## config.mk

```make
export PLATFORM = ihp-sg13g2
export DESIGN_NAME = uart_command_rx
export DESIGN_NICKNAME = d
export VERILOG_FILES = /design/src/rtl/acoustics_pkg.sv /design/src/rtl/uart_command_rx_sync_2ff.sv /design/src/rtl/uart_command_rx.sv
export SDC_FILE = /design/constraint.sdc
export NUM_CORES = 1
export LEC_CHECK = 0
export BUFFER_PORTS_ARGS = -buffer_cell sg13g2_buf_2
export CORE_MARGIN = 30
export CORE_UTILIZATION = 45
export DETAILED_ROUTE_END_ITERATION = 12
export GPL_TIMING_DRIVEN = 0
export PLACE_DENSITY_LB_ADDON = 0.1
export RECOVER_POWER = 50
export REMOVE_ABC_BUFFERS = 1
export SLEW_MARGIN = 15
export SYNTH_ARGS = -nofsm -noshare
export SYNTH_HDL_FRONTEND = slang
export SYNTH_SLANG_ARGS = --single-unit
```

## constraint.sdc

```tcl
create_clock -name clk -period 3.56 [get_ports clk]
set_input_delay 1.068 -clock clk [delete_from_list [all_inputs] [get_ports clk]]
set_output_delay 1.068 -clock clk [all_outputs]
set_load 0.02 [all_outputs]
```

## src/rtl/acoustics_pkg.sv

```systemverilog
// acoustics_pkg: shared constants for the acoustics FPGA command path.
// Holds the receiver FSM state encoding, the default UART bit period,
// and the ASCII response bytes used by the command reader.
package acoustics_pkg;
    localparam logic [2:0] IDLE  = 3'd0;
    localparam logic [2:0] START = 3'd1;
    localparam logic [2:0] DATA  = 3'd2;
    localparam logic [2:0] STOP  = 3'd3;
    localparam logic [2:0] BREAK = 3'd4;
    localparam int CLKS_PER_BIT_DEF = 868;
    localparam logic [7:0] ASCII_0 = 8'h30;
    localparam logic [7:0] ASCII_1 = 8'h31;
endpackage

```

## src/rtl/uart_command_rx_sync_2ff.sv

```systemverilog
// SYNC_2FF: generic single-bit two-flop synchroniser for asynchronous inputs.
// Ports: clk, reset (async, active-high), d_i (async input), q_o (synchronised output).
// RST_VAL sets the value both flops take during reset.
module SYNC_2FF #(
    parameter logic RST_VAL = 1'b0
) (
    input  logic clk,
    input  logic reset,
    input  logic d_i,
    output logic q_o
);
    logic meta_q;
    always_ff @(posedge clk or posedge reset) begin
        if (reset) begin
            meta_q <= RST_VAL;
            q_o    <= RST_VAL;
        end else begin
            meta_q <= d_i;
            q_o    <= meta_q;
        end
    end
endmodule

```

## src/rtl/uart_command_rx.sv

```systemverilog
// uart_command_rx: 8N1 UART receiver delivering the Command byte with a valid/ack handshake.
// Ports: clk, reset (async, active-high), Rx (raw serial line, idle high),
//        Command_Ack (consumer took Command), Command (last good byte),
//        Command_Valid, Framing_Error (pulse), Overrun (pulse), Busy (not IDLE).
module uart_command_rx
    import acoustics_pkg::*;
#(
    parameter int CLKS_PER_BIT = CLKS_PER_BIT_DEF
) (
    input  logic       clk,
    input  logic       reset,
    input  logic       Rx,
    input  logic       Command_Ack,
    output logic [7:0] Command,
    output logic       Command_Valid,
    output logic       Framing_Error,
    output logic       Overrun,
    output logic       Busy
);
    localparam int CW = $clog2(CLKS_PER_BIT);
    localparam logic [CW-1:0] LAST      = CW'(CLKS_PER_BIT - 1);
    localparam logic [CW-1:0] HALF_LAST = CW'(CLKS_PER_BIT / 2 - 1);

    logic          rx_s;
    logic          rx_prev_q;
    logic [2:0]    state_q, state_d;
    logic [CW-1:0] cnt_q, cnt_d;
    logic [2:0]    bit_q, bit_d;
    logic [7:0]    shift_q, shift_d;
    logic [7:0]    cmd_q, cmd_d;
    logic          valid_q, valid_d;
    logic          ferr_q, ferr_d;
    logic          ovr_q, ovr_d;
    logic          stop_hit, load;

    SYNC_2FF #(.RST_VAL(1'b1)) u_sync (
        .clk  (clk),
        .reset(reset),
        .d_i  (Rx),
        .q_o  (rx_s)
    );

    always_ff @(posedge clk or posedge reset) begin
        if (reset) begin
            state_q   <= IDLE;
            cnt_q     <= '0;
            bit_q     <= '0;
            shift_q   <= '0;
            rx_prev_q <= 1'b1;
            cmd_q     <= '0;
            valid_q   <= 1'b0;
            ferr_q    <= 1'b0;
            ovr_q     <= 1'b0;
        end else begin
            state_q   <= state_d;
            cnt_q     <= cnt_d;
            bit_q     <= bit_d;
            shift_q   <= shift_d;
            rx_prev_q <= rx_s;
            cmd_q     <= cmd_d;
            valid_q   <= valid_d;
            ferr_q    <= ferr_d;
            ovr_q     <= ovr_d;
        end
    end

    // The bit-period counter restarts at every sample so each phase times from its own origin.
    always_comb begin
        state_d = state_q;
        cnt_d   = cnt_q;
        bit_d   = bit_q;
        shift_d = shift_q;
        case (state_q)
            IDLE: if (rx_prev_q && !rx_s) begin
                state_d = START;
                cnt_d   = '0;
                bit_d   = '0;
            end
            START: if (cnt_q == HALF_LAST) begin
                cnt_d   = '0;
                state_d = rx_s ? IDLE : DATA;
            end else cnt_d = cnt_q + 1'b1;
            DATA: if (cnt_q == LAST) begin
                cnt_d   = '0;
                shift_d = {rx_s, shift_q[7:1]};
                bit_d   = bit_q + 3'd1;
                state_d = (bit_q == 3'd7) ? STOP : DATA;
            end else cnt_d = cnt_q + 1'b1;
            STOP: if (cnt_q == LAST) begin
                cnt_d   = '0;
                state_d = rx_s ? IDLE : BREAK;
            end else cnt_d = cnt_q + 1'b1;
            BREAK: state_d = rx_s ? IDLE : BREAK;
            default: state_d = IDLE;
        endcase
    end

    // A load in the same cycle as an ack keeps Valid set: the new byte wins.
    always_comb begin
        stop_hit = (state_q == STOP) && (cnt_q == LAST);
        load     = stop_hit && rx_s;
        cmd_d    = load ? shift_q : cmd_q;
        valid_d  = load || (valid_q && !Command_Ack);
        ovr_d    = load && valid_q && !Command_Ack;
        ferr_d   = stop_hit && !rx_s;
    end

    assign Command       = cmd_q;
    assign Command_Valid = valid_q;
    assign Framing_Error = ferr_q;
    assign Overrun       = ovr_q;
    assign Busy          = state_q != IDLE;
endmodule

```

After elaboration in Yosys (flattened, before gate mapping) --
Cells that the tools add are included.
Word-level totals: flip-flop bits (word level) 38, input bits 4, output and inout bits 12, word-level logic and storage cells 58
Cells by class: add/subtract/negate cells 2, equality and inequality tests 11, mux-type cells 15, reductions and logical operators 19
Operators by type and width (number):
- $mux 10 | 3
- $pmux 10 s3 | 1
- $mux 3 | 7
- $pmux 3 s5 | 1
- $add 10x1->10 const B | 1
- $eq 10x10->1 const B | 1
- $eq 10x9->1 const B | 1
- $ne 2x2->1 const B | 4
- $logic_and 1x1->1 | 7
- $eq 3x2->1 const B | 2
- $eq 3x3->1 const B | 2
- $pmux 3 s2 | 1
- $reduce_bool 3->1 | 2
- $reduce_and 2->1 | 2
- $reduce_and 4->1 | 1
- $add 3x1->3 const B | 1
- $eq 3x1->1 const B | 1
- $logic_not 3->1 | 1
- $reduce_and 3->1 | 1
- $logic_not 1->1 | 2
- $mux 2 | 1
- $reduce_bool 2->1 | 1
- $reduce_or 2->1 | 1
- $logic_or 1x1->1 | 1
- $mux 1 | 1

Longest topological paths before layout --
Gate-level depths: netlist of the first run.
depth after elaboration 5, mapped depth 7, depth with buffers taken out 5

Cells and area by module --
From an unflattened synthesis of the first run, not the netlist that was laid out.
Second synthesis, totals: cell total of the unflattened synthesis 162, area, all modules 3175.2 µm²
By module, submodules not included:
- uart_command_rx | times used 1, cells an instance 157, area each 3055.4 µm², sequential area each 1763.6 µm²
- SYNC_2FF | times used 1, cells an instance 5, area each 119.8 µm², sequential area each 98.0 µm²

Worst setup path after synthesis of the first run --
No wires, ideal clock.
path type reg-to-output, start point register state_q[1], end point output port Busy, arrival 0.578 ns, data required time 2.492 ns, slack 1.914 ns, cell stages (with the launch flop) 4, path buffers 1, cell sequence dfrbpq_1 buf_4 nor3_1 inv_1
Between the ends: longest elaborated chain between the ends 1
RTL lines:
- start, declared | line uart_command_rx.sv:26 | logic [2:0] state_q, state_d;
- start signal, assigned | line uart_command_rx.sv:55 | state_q <= state_d;
- $reduce_bool 3->1 | line uart_command_rx.sv:112 | assign Busy = state_q != IDLE;
- end, declared | line uart_command_rx.sv:18 | output logic Busy
Every way passes these cells.

Worst setup path after layout of the first run --
Same ends and word-level chain as after synthesis.

==> results.cfg, run 1 <==
[sta]
setup_viol = 0
slew_violations = 0
tightest_slew_ps = 477
fmax_mhz = 494
worst_slew_margin_rel_pct = 81.0
fin_crit_sh_pct = 56.8
rsz0062_at_grt = no
finalCriticalPeriod_ps = 2020
finalHoldViolations = 0
fin_skew_ps = 4.77
postLayoutSetupSlackWorst_ps = 1540
tns_ps = 0
drv_fanout = 0

[clock_network]
clk_path_buf_depth = 2
cts_tree = done
cts_root_buf = buf_4
worstSkewPairLatency_ps = 230
cts-resized-gates = 0
htreeDepth = 3
cts_setup_buffers = 0
clk_pin_slew_ps = 40
clock_sinks = 38
cts-buffers-inserted = 9
postCtsHoldBufs = 0

[yosys]
synth-seq-area-share_pct = 57.1
synth_cell_types = 29
netlist_area_mm2 = 0.00326
synth_seq_cells = 38
syn_avg_cell_area_um2 = 19.7
yosys_warnings = 1
ys.flop_type = dfrbpq_1
syn_inst = 166

[worst_setup_path]
start_kind = register
slowest_stage = nor3_1
path_class = reg -> out
cp.required_ps = 2490
path_cells = buf_1 -> nor3_1 -> inv_1 -> buf_2
slowest_delay_ps = 250
critPathArrivalTime_ps = 960
worstSetupEndpointType = output pin
cp_max_fo = 4

[drt]
drc = 0
wl_mm = 5.06
first_pass_iters = 4
postRouteAntennaNets = 0
wl_per_cell_um = 25.2
dr.first_iter.drc_count = 26
via_count = 1268
viasPerCell = 6.31

[grt]
grt_pass1_vias = 1358
grt_pass1_wl_mm = 8.33
antenna_found_initial = 0
track_usage_pct = 3.49
grt.overflow.total = 0
grt_max_degree = 9

[place]
gp_congestion = 0.475
place_ws_ps = 1770
io_buffer_count = 15
dpl.hpwl_mm = 3.89

[finish]
syn2layout_area_growth_pct = 8.23
nets = 205
drive_gt1_share_pct = 14.4
diodes = 0
final_util_pct = 50.3

[hold_path]
hold_path.class = reg -> reg

[power]
ir_drop_mv = 1.28
p_per_area_mw_per_mm2 = 290
cellLeakagePower_uw = 0.231

[floorplan]
die-height_um = 145
ios = 16
die_x_um = 145
floorplan.die_area_mm2 = 0.0211
start_util_pct = 46.4
taps = 0
rows = 22
core_mm2 = 0.00703

[outcome]
status = completed

[flow_run]
drv_cap = 0
[placed cells by master, fill, tap and decap left out, types with 9 or more instances in the layout]
master / n
buf_1: 14
buf_2: 15
buf_4: 9
dfrbpq_1: 38
inv_1: 11
mux2_1: 17
nand2_1: 13
nand3_1: 9
nor2_1: 11
o21ai_1: 9
[power breakdown]
part | total (uW) | internal [uW] | switching, uW
combinational | 188 | 78.2 | 110
clock | 188 | 94.1 | 93.7
sequential | 647 | 626 | 20.6
total | 1020 | 799 | 224
[routing by layer]
metal | wire (um) | global-route usage, % | vias up
Metal1 | - | - | 673
Metal2 | 2690 | 8.42 | 579
Metal3 | 2320 | 5.83 | 16
Metal4 | 59 | 0 | 0
Metal5 | 0 | 0 | -
[Yosys cell counts (3+ instances only)]
cell,n,area [um2]
buf_4,3,43.5
nand3_1,9,81.6
a21oi_1,6,54.4
o21ai_1,9,81.6
xor2_1,5,72.6
nor2_1,11,79.8
nand2_1,11,79.8
mux2_1,17,308
dfrbpq_1,38,1860
nand2b_1,6,54.4
nor2b_2,3,38.1
nor3_1,5,45.4
xnor2_1,3,43.5
and2_1,4,36.3
inv_1,9,49.0
nand4_1,7,76.2
[worst paths after layout]
kind                                     from    endpoint  slack [ps]  depth (start not counted)
worst max-delay path               state_q[1]        Busy        1540                          4
worst min-delay path            u_sync.meta_q  u_sync.q_o         200                          0
worst max register to register       cnt_q[8]  Command[7]        1990                          6
worst min register to register  u_sync.meta_q  u_sync.q_o         200                          0
max in group asynchronous               reset  shift_q[4]        2030                          4
min in group asynchronous               reset   rx_prev_q        1250                          3
[worst max-delay path: cells and delay by family, from the launching register on]
family / cells / cell delay (ps)
buffers and inverters: 3 / 290
and+or+nand+nor: 1 / 250
DFF: 1 / 180
[cell type report]
cell class | count | area [um2]
Clock buffer | 9 | 131
Clock inverter | 2 | 10.9
Fill cell | 415 | 3490
Inverter | 9 | 49.0
Multi-Input combinational cell | 114 | 1240
Sequential cell | 38 | 1860
Timing Repair Buffer | 29 | 238
[flip-flops by register name, indices dropped and copies added (netlist names), 3 cells and up]
signal / count
Command: 8
bit_q: 3
cnt_q: 10
shift_q: 8
state_q: 3
[kinds of logic after synthesis]
family	synth area share, %
xor gates and xnor gates	3.56
AOI/OAI and AO/OA	6.51
DFF	57.1
muxes	9.46
buffers and inverters	4.28
and+or+nand+nor	19.1
[per-stage QoR]
stage | power (uW) | hold WS, ps | std cells | instance area [um2]
finish | 1020 | 196 | 201 | 3530
global placement | 831 | 184 | 176 | 3310
detailed placement | 843 | 186 | 190 | 3410
floorplan | 791 | 184 | 161 | 3170
CTS | 1030 | 196 | 201 | 3550
global route | 1070 | 202 | 201 | 3530
Note: power is estimated with default switching activity, not from simulation.
==> inputs of run 2 (changes only) <==
ABC_AREA = 1   (was default)
clock period = 1.95 ns   (was 3.56 ns; I/O delays follow)
==> results.cfg, run 2 <==
[sta]
tns_ps = 0
finalCriticalPeriod_ps = 1480
fin_crit_sh_pct = 76.1
worst_slew_margin_rel_pct = 88.7
fmax_mhz = 673
rsz0062_at_grt = no
finalHoldViolations = 0
setup_viol = 0
drv_fanout = 0
tightest_slew_ps = 284
fin_skew_ps = 5.40
slew_violations = 0

[worst_setup_path]
slowest_delay_ps = 230
rrSetupSlack_ps = 470
cp_max_fo = 8
worstSetupEndpointType = register
r2r_end = shift_q[1]
r2r-start = cnt_q[5]
crit_start = cnt_q[5]
path_cells = nand2_1 -> nor2_1 -> nand2b_2 -> nor2_1 -> nand2_2 -> buf_1 -> buf_1 -> o21ai_1
slowest_stage = dfrbpq_1
cp.required_ps = 2040
critPathArrivalTime_ps = 1580
start_kind = register
reg2reg_depth = 8
path_class = reg -> reg

[power]
ir_drop_mv = 2.62
cellLeakagePower_uw = 0.226
p_per_area_mw_per_mm2 = 526
finalPower_uw = 1820

[grt]
grt_max_degree = 9
grt_pass1_vias = 1380
track_usage_pct = 3.46
grt_pass1_wl_mm = 8.09
grt.overflow.total = 0
antenna_found_initial = 0

[yosys]
synth-simple-area-share_pct = 24.0
synth_compound_area_share_pct = 8.97
syn_avg_cell_area_um2 = 16.3
synth_most_common_cell = dfrbpq_1
syn_inst = 196
synth_cell_types = 23
ys.flop_type = dfrbpq_1
synthMuxAreaShare_pct = 0
synth_seq_cells = 38
synth-seq-area-share_pct = 58.2
netlist_area_mm2 = 0.00320
synth_xor_area_share_pct = 0.908
yosys_warnings = 1
synth_top_cell_area_share_pct = 58.2
synthTopCellsByCount = dfrbpq_1 (38), nand2_1 (35), inv_1 (29), o21ai_1 (23), nor3_1 (16)
synth_comb_area_leader = simple AND/OR/NAND/NOR gates
yosysTopAreaCell = dfrbpq_1
ys_top_cells_by_area = dfrbpq_1 (58%), nand2_1 (7.9%), o21ai_1 (6.5%), inv_1 (4.9%), nor3_1 (4.5%)

[hold_path]
hold_path_end = u_sync.q_o
hold_path_startpoint = u_sync.meta_q
min_path_cells = 0
hold_path.class = reg -> reg

[drt]
postRouteAntennaNets = 0
drc = 0
first_pass_iters = 4
wl_per_cell_um = 21.9
via_count = 1373
viasPerCell = 5.97
wl_mm = 5.03
dr.first_iter.drc_count = 81

[clock_network]
cts_setup_buffers = 0
cts-buffers-inserted = 9
htreeDepth = 3
clk_path_buf_depth = 2
clk_pin_slew_ps = 40
worstSkewPairLatency_ps = 230
postCtsHoldBufs = 0
cts-resized-gates = 0
cts_tree = done
clock_sinks = 38
cts_root_buf = buf_4

[place]
dpl.hpwl_mm = 3.81
io_buffer_count = 15
gp_congestion = 0.489

[finish]
largest_register = cnt_q
fillers = 444
seq_area_mm2 = 0.00186
final_common_cell = dfrbpq_1
syn2layout_area_growth_pct = 8.29
nets = 234
final_cell_mix = dfrbpq_1 (38), nand2_1 (37), inv_1 (32), o21ai_1 (23), nor2_1 (17)
final_util_pct = 49.6
multi_input_area_mm2 = 0.00107
largest_register_ffs = 10
diodes = 0
drive_gt1_share_pct = 13.5

[floorplan]
taps = 0
die-height_um = 144
ios = 16
start_util_pct = 45.8
rows = 22
floorplan.die_area_mm2 = 0.0208
core_mm2 = 0.00699
die_x_um = 144

[flow_run]
drv_cap = 0

[outcome]
status = completed
[run 2: cell count changes after synthesis, moves of 5 or more]
cell and change:
inv_1 +20, mux2_1 -17, nand2_1 +24, nand2b_1 -5
nor3_1 +11, o21ai_1 +14
[run 2: report_power, final]
part	switching, uW	internal, uW
Clock	180	172
Combinational	166	88.6
Sequential	49.2	1160
[run 2: worst max-delay path by stage]
stage / end / slack (ps) / cells after the start
finish: shift_q[1] / 470 / 8
global route: shift_q[0] / 360 / 8
CTS: Busy / 500 / 3
detailed placement: bit_q[1] / 550 / 4
global placement: cnt_q[3] / 210 / 2
floorplan: Command[0] / 500 / 1
[run 2: final cells by class]
| class | count | area share, % |
|---|---|---|
| Clock inverter | 2 | 0.314 |
| Sequential cell | 38 | 53.8 |
| Clock buffer | 9 | 3.77 |
| Multi-Input combinational cell | 123 | 30.8 |
| Timing Repair Buffer | 26 | 6.18 |
| Inverter | 32 | 5.14 |
[run 2: critical path: cells and delay by family, from the launching register on]
family / cells / cell delay [ps]
flip-flops: 1 / 230
AND/OR/NAND/NOR: 5 / 630
AO/OA/AOI/OAI: 1 / 120
buffers and inverters: 2 / 370
[run 2: metrics by stage]
step | instances | setup slack (ps) | hold slack (ps) | area (um2)
3_3_place_gp | 208 | 206 | 186 | 3260
4_1_cts | 230 | 504 | 198 | 3480
3_5_place_dp | 219 | 545 | 187 | 3340
5_1_grt | 230 | 364 | 203 | 3460
6_report | 230 | 465 | 196 | 3460
2_1_floorplan | 193 | 496 | 184 | 3120
[run 2: routing by layer]
metal   vias to the layer above  wire length (um)  GRT usage (%)
Metal1                      726                 -              -
Metal2                      631              2620           8.58
Metal3                       16              2330           5.60
Metal4                        0                81              0
Metal5                        -                 0              0
[run 2: logic make-up (layout without fill, tap and decap cells)]
logic type	Yosys count	count (layout)
AOI/OAI and AO/OA	31	31
xor gates and xnor gates	2	2
buffers and inverters	35	69
DFF	38	38
and+or+nand+nor	90	90
==> inputs of run 3 (changes only) <==
ABC_AREA = 0   (was 1)
clock period = 1.5 ns   (was 1.95 ns; I/O delays follow)
==> results.cfg, run 3 (synthesis results as in run 1) <==
[clock_network]
worstSkewPairLatency_ps = 220
cts-buffers-inserted = 9
cts_setup_buffers = 0
cts_root_buf = buf_4
clk_pin_slew_ps = 40
postCtsHoldBufs = 0
cts-resized-gates = 0
htreeDepth = 3
cts_tree = done
clk_path_buf_depth = 2
clock_sinks = 38

[hold_path]
hold_path_end = u_sync.q_o
hold_path.class = reg -> reg
hold_path_startpoint = u_sync.meta_q
min_path_cells = 0

[drt]
via_count = 1258
dr.first_iter.drc_count = 40
wl_per_cell_um = 25.1
drc = 0
viasPerCell = 6.26
wl_mm = 5.05
postRouteAntennaNets = 0
first_pass_iters = 4

[grt]
grt_pass1_vias = 1358
antenna_found_initial = 0
grt.overflow.total = 0
grt_max_degree = 9
grt_pass1_wl_mm = 8.33
track_usage_pct = 3.49

[finish]
drive_gt1_share_pct = 15.4
final_common_cell = dfrbpq_1
nets = 205
largest_register_ffs = 10
final_cell_mix = dfrbpq_1 (38), mux2_1 (17), buf_1 (17), buf_2 (12)
diodes = 0
design_area_mm2 = 0.00355
largest_register = cnt_q
finalNonFillerCells = 201
syn2layout_area_growth_pct = 8.90

[sta]
worst_slew_margin_rel_pct = 88.2
fin_crit_sh_pct = 90.5
postLayoutSetupSlackWorst_ps = 142
drv_fanout = 0
finalHoldViolations = 0
setup_viol = 0
tightest_slew_ps = 295
timing.hold.ws_ps = 196
finalCriticalPeriod_ps = 1360
rsz0062_at_grt = no
fin_skew_ps = 4.21
slew_violations = 0
fmax_mhz = 736

[floorplan]
die_x_um = 145
ios = 16
taps = 0
rows = 22
floorplan.die_area_mm2 = 0.0211
core_mm2 = 0.00703
die-height_um = 145
start_util_pct = 46.4

[power]
p_per_area_mw_per_mm2 = 687
cellLeakagePower_uw = 0.231
ir_drop_mv = 4.12

[worst_setup_path]
path_cells = and2_2 -> and3_2 -> nand2_2 -> or3_1 -> buf_1 -> mux2_1
cp.required_ps = 1610
r2r-start = cnt_q[0]
r2r_end = Command[7]
cp_max_fo = 8
path_buf_inv = 1
slowest_stage = dfrbpq_1
start_kind = register
critPathArrivalTime_ps = 1470
cpLargestDelayFamily = simple AND/OR/NAND/NOR gates
slowest_delay_ps = 230
path_class = reg -> reg
cp.depth = 6
reg2reg_depth = 6
worstSetupEndpointType = register
crit_start = cnt_q[0]
rrSetupSlack_ps = 140

[place]
io_buffer_count = 15
dpl.hpwl_mm = 3.89
dp_cells = 190
place_ws_ps = 159
post_dp_cell_area_mm2 = 0.00341
gp_congestion = 0.475

[outcome]
status = completed

[flow_run]
drv_cap = 0
run 3: cell count changes in the layout (fill, tap and decap cells not counted), sizes merged, moves of 3 or more:
cell and delta:
nand2 -26, inv -23, mux2 +17, o21ai -14, nor3 -11, nor2 -7, and2 +5, nand4 +4
nor2b +4, xor2 +4, buf +3, nand2b +3
run 3: worst reg2reg max path, stage delays in order, from the launching register on:
cell and delay, ps:
dfrbpq_1 230, and2_2 150, and3_2 190, nand2_2 80
or3_1 210, buf_1 200, mux2_1 180
run 3: worst max-delay path by stage:
stage,end,slack (ps)
final,Command[7],140
after global placement,cnt_q[9],-110
after global routing,Command[6],50
after detailed placement,Command[7],160
after floorplan,Command[0],180
after CTS,Busy,70
run 3: per-layer routing:
metal   track usage, %  up-vias  wire length, um
Metal4               0        0               36
Metal1               -      671                -
Metal2            8.42      577             2690
Metal5               0        -                0
Metal3            5.83       10             2330
run 3: area by class of cell:
type,count,area [um2]
flip-flops and latches,38,1860
repair buffers,29,232
multi-input cells,114,1270
fillers,408,3470
inverters,9,49.0
clock inverters,2,10.9
clock buffers,9,131
run 3: metrics by stage:
stage	util (%)	TNS [ps]	total power, uW
after floorplan	-	0	1880
after global placement	47.1	-3920	1970
after detailed placement	48.5	0	2000
after CTS	50.5	0	2450
after global routing	50.6	0	2550
final	50.6	0	2440
run 3: power breakdown:
part           internal, uW  switching, uW  total, uW
sequential             1490           52.5       1540
combinational           190            265        455
clock                   223            222        446
